**src/rtl/ctrl_mc.sv**
```systemverilog
// Multi-cycle RV32I control unit: BOOT/FETCH/EXEC/MEM sequencer over a shared req/rdy memory port,
// with illegal-instruction and memory-timeout traps and a retired-instruction counter.
module ctrl_mc #(
    parameter logic [31:0] RESET_PC    = 32'h0,
    parameter int          MEM_TIMEOUT = 16,
    parameter int          CNT_W       = 32
) (
    input  logic             clk,
    input  logic             rst,
    output logic             mem_req,
    output logic             mem_we,
    output logic [2:0]       mem_mode,
    output logic             mem_addr_sel,
    input  logic             mem_rdy,
    input  logic [31:0]      mem_rdata,
    output logic [31:0]      pc,
    output logic [31:0]      ir,
    output logic [4:0]       regA_sel,
    output logic [4:0]       regB_sel,
    output logic [4:0]       regW_sel,
    output logic             reg_wen,
    output logic [1:0]       wb_sel,
    output logic [3:0]       alu_ctrl,
    output logic             alu_a_sel,
    output logic             alu_b_sel,
    output logic [31:0]      imm,
    input  logic             alu_zero,
    input  logic [31:0]      alu_result,
    output logic             retire,
    output logic [CNT_W-1:0] instret,
    output logic             trap,
    output logic [1:0]       trap_cause
);

    typedef enum logic [2:0] {
        S_BOOT, S_FETCH, S_EXEC, S_MEM, S_TRAP
    } state_t;

    localparam logic [6:0] OP_LUI    = 7'b0110111;
    localparam logic [6:0] OP_AUIPC  = 7'b0010111;
    localparam logic [6:0] OP_JAL    = 7'b1101111;
    localparam logic [6:0] OP_JALR   = 7'b1100111;
    localparam logic [6:0] OP_BRANCH = 7'b1100011;
    localparam logic [6:0] OP_LOAD   = 7'b0000011;
    localparam logic [6:0] OP_STORE  = 7'b0100011;
    localparam logic [6:0] OP_ITYPE  = 7'b0010011;
    localparam logic [6:0] OP_RTYPE  = 7'b0110011;

    localparam logic [1:0] CAUSE_ILL  = 2'd1;
    localparam logic [1:0] CAUSE_FTMO = 2'd2;
    localparam logic [1:0] CAUSE_DTMO = 2'd3;

    // Wait counter only needs to reach MEM_TIMEOUT-1: the next waiting cycle is the trap cycle.
    localparam int            WW   = (MEM_TIMEOUT > 1) ? $clog2(MEM_TIMEOUT) : 1;
    localparam logic [WW-1:0] WLIM = WW'((MEM_TIMEOUT > 0) ? (MEM_TIMEOUT - 1) : 0);

    state_t        state, state_nx;
    logic [31:0]   pc_nx;
    logic [1:0]    cause_nx;
    logic [WW-1:0] wcnt;
    logic          wen_raw;
    logic          tmo;
    logic          br_taken;

    logic [6:0] opcode;
    logic [2:0] f3;
    logic is_lui, is_auipc, is_jal, is_jalr, is_branch, is_load, is_store, is_itype, is_rtype;
    logic illegal;

    assign opcode   = ir[6:0];
    assign f3       = ir[14:12];
    assign regA_sel = ir[19:15];
    assign regB_sel = ir[24:20];
    assign regW_sel = ir[11:7];

    assign is_lui    = (opcode == OP_LUI);
    assign is_auipc  = (opcode == OP_AUIPC);
    assign is_jal    = (opcode == OP_JAL);
    assign is_jalr   = (opcode == OP_JALR);
    assign is_branch = (opcode == OP_BRANCH);
    assign is_load   = (opcode == OP_LOAD);
    assign is_store  = (opcode == OP_STORE);
    assign is_itype  = (opcode == OP_ITYPE);
    assign is_rtype  = (opcode == OP_RTYPE);

    assign illegal = !(is_lui | is_auipc | is_jal | is_jalr | is_branch | is_load
                     | is_store | is_itype | is_rtype)
                   | (is_branch & (f3[2:1] == 2'b01));

    always_comb begin
        imm = {{20{ir[31]}}, ir[31:20]};
        if (is_store)
            imm = {{20{ir[31]}}, ir[31:25], ir[11:7]};
        else if (is_branch)
            imm = {{19{ir[31]}}, ir[31], ir[7], ir[30:25], ir[11:8], 1'b0};
        else if (is_lui | is_auipc)
            imm = {ir[31:12], 12'b0};
        else if (is_jal)
            imm = {{11{ir[31]}}, ir[31], ir[19:12], ir[20], ir[30:21], 1'b0};
    end

    // Branches compare via sub (eq/ne), slt (lt/ge) or sltu (ltu/geu); zero then encodes the outcome.
    always_comb begin
        alu_ctrl = 4'b0000;
        if (is_rtype)
            alu_ctrl = {ir[30], f3};
        else if (is_itype)
            alu_ctrl = {(f3 == 3'b101) & ir[30], f3};
        else if (is_lui)
            alu_ctrl = 4'b1111;
        else if (is_branch) begin
            case (f3[2:1])
                2'b10:   alu_ctrl = 4'b0010;
                2'b11:   alu_ctrl = 4'b0011;
                default: alu_ctrl = 4'b1000;
            endcase
        end
    end

    always_comb begin
        case (f3)
            3'b000, 3'b101, 3'b111: br_taken = alu_zero;
            default:                br_taken = !alu_zero;
        endcase
    end

    assign alu_a_sel = is_auipc;
    assign alu_b_sel = !(is_rtype | is_branch);
    assign wb_sel    = (state == S_MEM) ? 2'd1 : ((is_jal | is_jalr) ? 2'd2 : 2'd0);
    assign trap      = (state == S_TRAP);
    assign reg_wen   = wen_raw && (regW_sel != 5'd0);
    assign tmo       = (MEM_TIMEOUT != 0) && !mem_rdy && (wcnt == WLIM);

    always_comb begin
        state_nx     = state;
        pc_nx        = pc;
        cause_nx     = trap_cause;
        mem_req      = 1'b0;
        mem_we       = 1'b0;
        mem_mode     = 3'b010;
        mem_addr_sel = 1'b0;
        wen_raw      = 1'b0;
        retire       = 1'b0;
        case (state)
            S_BOOT: state_nx = S_FETCH;
            S_FETCH: begin
                mem_req = 1'b1;
                if (mem_rdy) begin
                    state_nx = S_EXEC;
                end else if (tmo) begin
                    state_nx = S_TRAP;
                    cause_nx = CAUSE_FTMO;
                end
            end
            S_EXEC: begin
                if (illegal) begin
                    state_nx = S_TRAP;
                    cause_nx = CAUSE_ILL;
                end else if (is_load | is_store) begin
                    state_nx = S_MEM;
                end else begin
                    state_nx = S_FETCH;
                    retire   = 1'b1;
                    wen_raw  = !is_branch;
                    if (is_jal | (is_branch & br_taken))
                        pc_nx = pc + imm;
                    else if (is_jalr)
                        pc_nx = alu_result & ~32'h1;
                    else
                        pc_nx = pc + 32'd4;
                end
            end
            S_MEM: begin
                mem_req      = 1'b1;
                mem_addr_sel = 1'b1;
                mem_we       = is_store;
                mem_mode     = f3;
                if (mem_rdy) begin
                    state_nx = S_FETCH;
                    wen_raw  = is_load;
                    retire   = 1'b1;
                    pc_nx    = pc + 32'd4;
                end else if (tmo) begin
                    state_nx = S_TRAP;
                    cause_nx = CAUSE_DTMO;
                end
            end
            default: state_nx = S_TRAP;
        endcase
    end

    always_ff @(posedge clk or posedge rst) begin
        if (rst) begin
            state      <= S_BOOT;
            pc         <= RESET_PC;
            ir         <= 32'h0;
            instret    <= '0;
            trap_cause <= 2'd0;
            wcnt       <= '0;
        end else begin
            state      <= state_nx;
            pc         <= pc_nx;
            trap_cause <= cause_nx;
            if (state == S_FETCH && mem_rdy)
                ir <= mem_rdata;
            if (retire)
                instret <= instret + 1'b1;
            // Completion or an idle port clears the count, so each transaction starts from zero.
            if (!mem_req || mem_rdy)
                wcnt <= '0;
            else if (wcnt != WLIM)
                wcnt <= wcnt + 1'b1;
        end
    end

endmodule

```
**config.mk**
```make
export PLATFORM = ihp-sg13g2
export DESIGN_NAME = ctrl_mc
export DESIGN_NICKNAME = d
export VERILOG_FILES = /design/src/rtl/ctrl_mc.sv
export SDC_FILE = /design/constraint.sdc
export NUM_CORES = 1
export LEC_CHECK = 0
export BUFFER_PORTS_ARGS = -buffer_cell sg13g2_buf_2
export CORE_MARGIN = 20
export CORE_UTILIZATION = 60
export DETAILED_ROUTE_END_ITERATION = 8
export GPL_ROUTABILITY_DRIVEN = 1
export PLACE_DENSITY = 0.89
export SETUP_SLACK_MARGIN = 0.1
export SLEW_MARGIN = 20
export SYNTH_ARGS = -nofsm -noshare
export SYNTH_HDL_FRONTEND = slang
export SYNTH_SLANG_ARGS = --single-unit
```
**constraint.sdc**
```tcl
create_clock -name clk -period 4.4 [get_ports clk]
set_clock_uncertainty 0.1 [all_clocks]
set_input_delay 0.22 -clock clk [delete_from_list [all_inputs] [get_ports clk]]
set_output_delay 0.22 -clock clk [all_outputs]
set_load 0.02 [all_outputs]
```
* Word level (Yosys, flattened, before mapping) *
Cells that the tools add are included.

operators by class
  $add $sub $neg = 4
  multiply operators = 0
  div/mod/pow operators = 0
  $lt $le $gt $ge = 0
  eq/ne operators = 28
  shift-type cells = 0
  muxes and demuxes = 44
  bitwise operators = 16
  reductions and logical operators = 20

operators with widths
  kind                                                              number
  32-bit two-way mux                                                5
  31-bit two-way mux                                                3
  32-bit one-hot mux with 2 select lines                            1
  32-bit by 1-bit adder with 32-bit output (second input constant)  1
  32-bit by 3-bit adder with 32-bit output (second input constant)  1
  32-bit adder                                                      1
  4-bit two-way mux                                                 6
  7-bit by 6-bit == test with 1-bit output (second input constant)  3
  7-bit == test (second input constant)                             3
  20-bit two-way mux                                                1
  2-bit two-way mux                                                 8
  2-bit != test (second input constant)                             8
  3-bit two-way mux                                                 5
  7-bit by 5-bit == test with 1-bit output (second input constant)  2
  1-bit OR                                                          13
  3-bit one-hot mux with 4 select lines                             1
  1-bit two-way mux                                                 10
  3-bit == test (second input constant)                             3
  4-bit one-hot mux with 2 select lines                             1
  7-bit by 2-bit == test with 1-bit output (second input constant)  1
  3-bit by 2-bit == test with 1-bit output (second input constant)  2
  1-bit zero test                                                   6
  3-bit zero test                                                   2
  2-bit one-hot mux with 3 select lines                             1
  17 further kinds                                                  24

storage, ports and cells
  flip-flop bits (word level) = 105
  latch bits = 0
  bits in writable memories = 0
  ROM bits = 0
  word-level logic and storage cells = 118
  memories kept = 0

* Logic depth before layout (Yosys ltp) *
  word-level depth = 14
  depth in mapped cells = 21

* Worst setup path after synthesis *
Ideal clock, no wire load.

  path type = register -> register
  start = reg ir[3]
  end = reg pc[27]
  library setup time = 0.127 ns
  data arrival time = 2.660 ns
  setup slack = 1.513 ns
  cell stages (with the launch flop) = 22
  buffers on the path = 6
  path through = dfrbpq_1 buf_8 nand2b_2 buf_8 nor3_2 buf_8 mux2_1 buf_8 a221oi_1 nand4_1 a21o_2 o21ai_1 buf_4 o21ai_1 a22oi_1 and2_1 buf_8 o21ai_1 a221oi_1 xnor2_1 a21oi_1 o21ai_1

between the ends
  longest elaborated chain between the ends = 13
  elaborated cells on any way between the ends = 36

RTL lines
  item                                                                   RTL line  text
  from (decl)                                                            17        output logic [31:0] ir,
  from (signal assigned)                                                 205       ir <= mem_rdata;
  parallel branches: the longest is 13 deep, another holds 32-bit adder  -
  to (signal assigned)                                                   202       pc <= pc_nx;
  to (decl)                                                              16        output logic [31:0] pc,

Several ways; the timed one is not identified. The select of a mux whose other input is x is not followed.
A chain may end at the register's enable or synchronous reset.

* Worst setup path after layout *
  start = reg ir[5]
  end = reg pc[27]

Same word-level chain as after synthesis.

==> metrics <==
worst hold path depth=3; number of global-route vias before repair=7786; CTS Buf Count=17; CTS tree=built; clock network power share=38.7%; Power Internal=1.84 mW; result of the run=finished, violations left; most common library cell in the layout ignoring fill and taps=sg13g2_buf_2; CTS root buffer=sg13g2_buf_8; share of Yosys cell area claimed by the top area cell type=35.7%; maximum fanout count along the critical path=8; via count of the routed design=8320; standard-cell row count=40; reported max-cap violation count=0; time the worst path needs with I/O delays and setup=3520 ps; H-tree Lvls=4; cell types with the largest area share after synthesis=sg13g2_dfrbpq_1, sg13g2_o21ai_1, sg13g2_xnor2_1, sg13g2_a21oi_1, sg13g2_nand2_1; final number of setup-violating endpoints=0; wire length per cell after detailed routing=29.2 um; count of buffers from port buffering=228; data required time of the worst path=4470 ps; Routed Metal2 length=17.9 mm; Metal4 wirelength from detailed routing=2.74 mm; Sw Share=14.7%; switching power=0.317 mW; detailed-router iteration count before antenna repair=7; number of endpoints with negative hold slack in the final report=0; net count reported at finish=1335; overflow left after global routing=0; normalized max-slew margin=79.8%; Yosys warning count=1; number of antenna violations at the first check in global routing=0; Flop pwr share=58.2%; Max Buffers Root-to-Sink=2; count of cells along the worst register-to-register path=16; clock network latency to the later pin of the worst-skew pair=310 ps; mean post-synth cell area=13.9 um^2; starting density of the core=61.6%; area delta synth->final=19.6%; unrepaired setup endpoints after global routing=no; syn nets=1102; clock tree sinks=105; worst hold margin=15.3 ps; share of cells above drive strength 1=20.9%; Metal3 routed wirelength=16.4 mm; kind of critical path=flop to flop; number of max-fanout violations in the final report=1; synthesized area=0.0144 mm^2; destination of the worst register-to-register timing path=pc[27]$_DFFE_PP0P_; most common flop cell mapped by yosys=sg13g2_dfrbpq_1; final routed wirelength across all metal layers=37.1 mm; fin worst setup slack=879 ps; startpoint of the worst register-to-register path=ir[5]$_DFFE_PP0P_; Worst Hold Launch=alu_result[1]; setup TNS=0 ps; destination of the worst hold path=pc[1]$_DFFE_PP0P_; Total Die Area=0.0380 mm^2; total routing usage reported by global routing=12.7%; nature of the critical path startpoint=flop; boundary pin count=230; Post-route DRC=0; area leader, netlist=sg13g2_dfrbpq_1; overall power of the completed layout=2.16 mW; post-placement setup slack=1010 ps; Core Region=0.0234 mm^2; ANT cells=0; register bit total from synthesis=105; peak supply drop=2.24 mV; violations in the final reports=max-fanout violations; Tap Cells=0; path category of the worst min-delay check=primary input to flop; antenna viol nets, final=0; portion of the clock cycle consumed by the worst path in the final layout=80.0%; via density per instance=6.54; share of the yosys chip area belonging to registers=35.7%; Distinct cells, synth=42; chip width=195 um; Reg2Reg Setup Slack=880 ps; routability congestion estimate from global placement=0.601; first-pass GRT wire length=55.7 mm; detailed placement HPWL=28.8 mm; Tightest Pin Transition=507 ps; Power per Cell Area=125 mW/mm^2; count of pins over their slew limit=0; cell count after synthesis=1034; Filler cells=1018; Vert. Die Dim=195 um; clk slew on worst S/H paths=30 ps; static leakage=516 nW; arrival time of the worst setup path=3590 ps; combinational power share=3.0%; critical path capture point type=flop; post-cts repair resize count=0; pin count of the biggest net entering global routing=17; Iteration-0 DRC Markers=649; achievable frequency=284 MHz; highest-count cells in the layout ignoring fill and taps=sg13g2_buf_2, sg13g2_dfrbpq_1, sg13g2_o21ai_1, sg13g2_nand2_1
==> how the worst max path moves through the flow <==
stage / end / cells past startpoint / slack [ps] / from
6_report: pc[27]$_DFFE_PP0P_ / 16 / 880 / ir[5]$_DFFE_PP0P_
5_1_grt: pc[27]$_DFFE_PP0P_ / 16 / 590 / ir[5]$_DFFE_PP0P_
4_1_cts: pc[27]$_DFFE_PP0P_ / 16 / 950 / ir[5]$_DFFE_PP0P_
3_5_place_dp: pc[27]$_DFFE_PP0P_ / 16 / 1010 / ir[1]$_DFFE_PP0P_
3_3_place_gp: pc[27]$_DFFE_PP0P_ / 16 / 1100 / ir[1]$_DFFE_PP0P_
2_1_floorplan: pc[27]$_DFFE_PP0P_ / 21 / 1510 / ir[3]$_DFFE_PP0P_
==> per-layer routing <==
layer,share of wire [%],GRT usage [%]
Metal2,48,31.7
Metal3,44,19.6
Metal4,7.4,0.907
Metal5,0.065,0
==> stage by stage <==
step           instance area [um^2]  util (%)  std cells
5_1_grt                       17200      73.7       1272
4_1_cts                       17200      73.5       1269
6_report                      17200      73.7       1272
2_1_floorplan                 14400         -       1034
3_5_place_dp                  15900      68.1       1216
3_3_place_gp                  15900      68.1       1216
==> repair_timing <==
item                       in CTS  in global routing
hold buffers                   29                  3
hold endpoints to repair       29                  3
setup buffers                   0                  0
setup endpoints to repair       0                  0
==> layout make-up <==
class	count	area, um^2	area share, %
inverter	57	312	1.81
timing repair buffer	337	3150	18.3
clock inverter	7	38.1	0.221
multi-input combinational	749	7830	45.4
sequential	105	5140	29.9
clock buffer	17	749	4.35
==> critical path, stage by stage, from the launching register on <==
cell and delay (ps):
sg13g2_dfrbpq_1 240, sg13g2_nand3b_1 330, sg13g2_nor3_2 150, sg13g2_buf_1 220, sg13g2_mux2_1 260, sg13g2_nand2b_1 80
sg13g2_nand4_1 150, sg13g2_a21o_2 200, sg13g2_o21ai_1 330, sg13g2_o21ai_1 180, sg13g2_a22oi_1 190, sg13g2_and2_1 180
sg13g2_o21ai_1 130, sg13g2_a221oi_1 310, sg13g2_xnor2_1 150, sg13g2_a21oi_1 90, sg13g2_o21ai_1 90
==> cells by family (layout without fill, tap and decap cells) <==
logic type             count (synthesis)  in the layout  share of synthesized area, %
flip-flops                           105            105                          35.7
buffers and inverters                180            418                          9.95
AO/OA/AOI/OAI                        248            248                          17.4
XOR/XNOR                              92             92                          9.27
multiplexers                          28             28                          3.67
AND/OR/NAND/NOR                      381            381                          24.0
==> Yosys cell counts, types with 4 or more instances <==
cell type	n
sg13g2_dfrbpq_1	105
sg13g2_o21ai_1	101
sg13g2_nand2_1	84
sg13g2_buf_1	83
sg13g2_a21oi_1	77
sg13g2_nor2_1	71
sg13g2_xnor2_1	62
sg13g2_inv_1	56
sg13g2_nand3_1	39
sg13g2_nor3_1	35
sg13g2_xor2_1	30
sg13g2_a21o_1	29
sg13g2_and2_1	27
sg13g2_mux2_1	27
sg13g2_buf_2	23
sg13g2_a22oi_1	21
sg13g2_or2_1	21
sg13g2_nand2b_1	19
sg13g2_a221oi_1	18
sg13g2_nand4_1	15
sg13g2_nor4_1	11
sg13g2_and3_1	10
sg13g2_buf_4	10
sg13g2_and4_1	8
sg13g2_nand3b_1	8
sg13g2_nor2b_1	8
sg13g2_buf_8	7
sg13g2_or3_1	4
==> registers in the layout (all words and copies together) (netlist names) <==
signal	count
instret	32
ir	32
pc	32
wcnt	4
state	3
trap_cause	2
==> power by group through the flow <==
stage	registers [mW]	clock network, mW	logic [mW]
finish	1.26	0.836	0.0652
CTS	1.26	0.845	0.0627
floorplan	1.27	0	0.0164
global route	1.26	0.880	0.0697
detailed placement	1.27	0	0.0463
global placement	1.27	0	0.0451
Power figures use the tool's default switching activity.
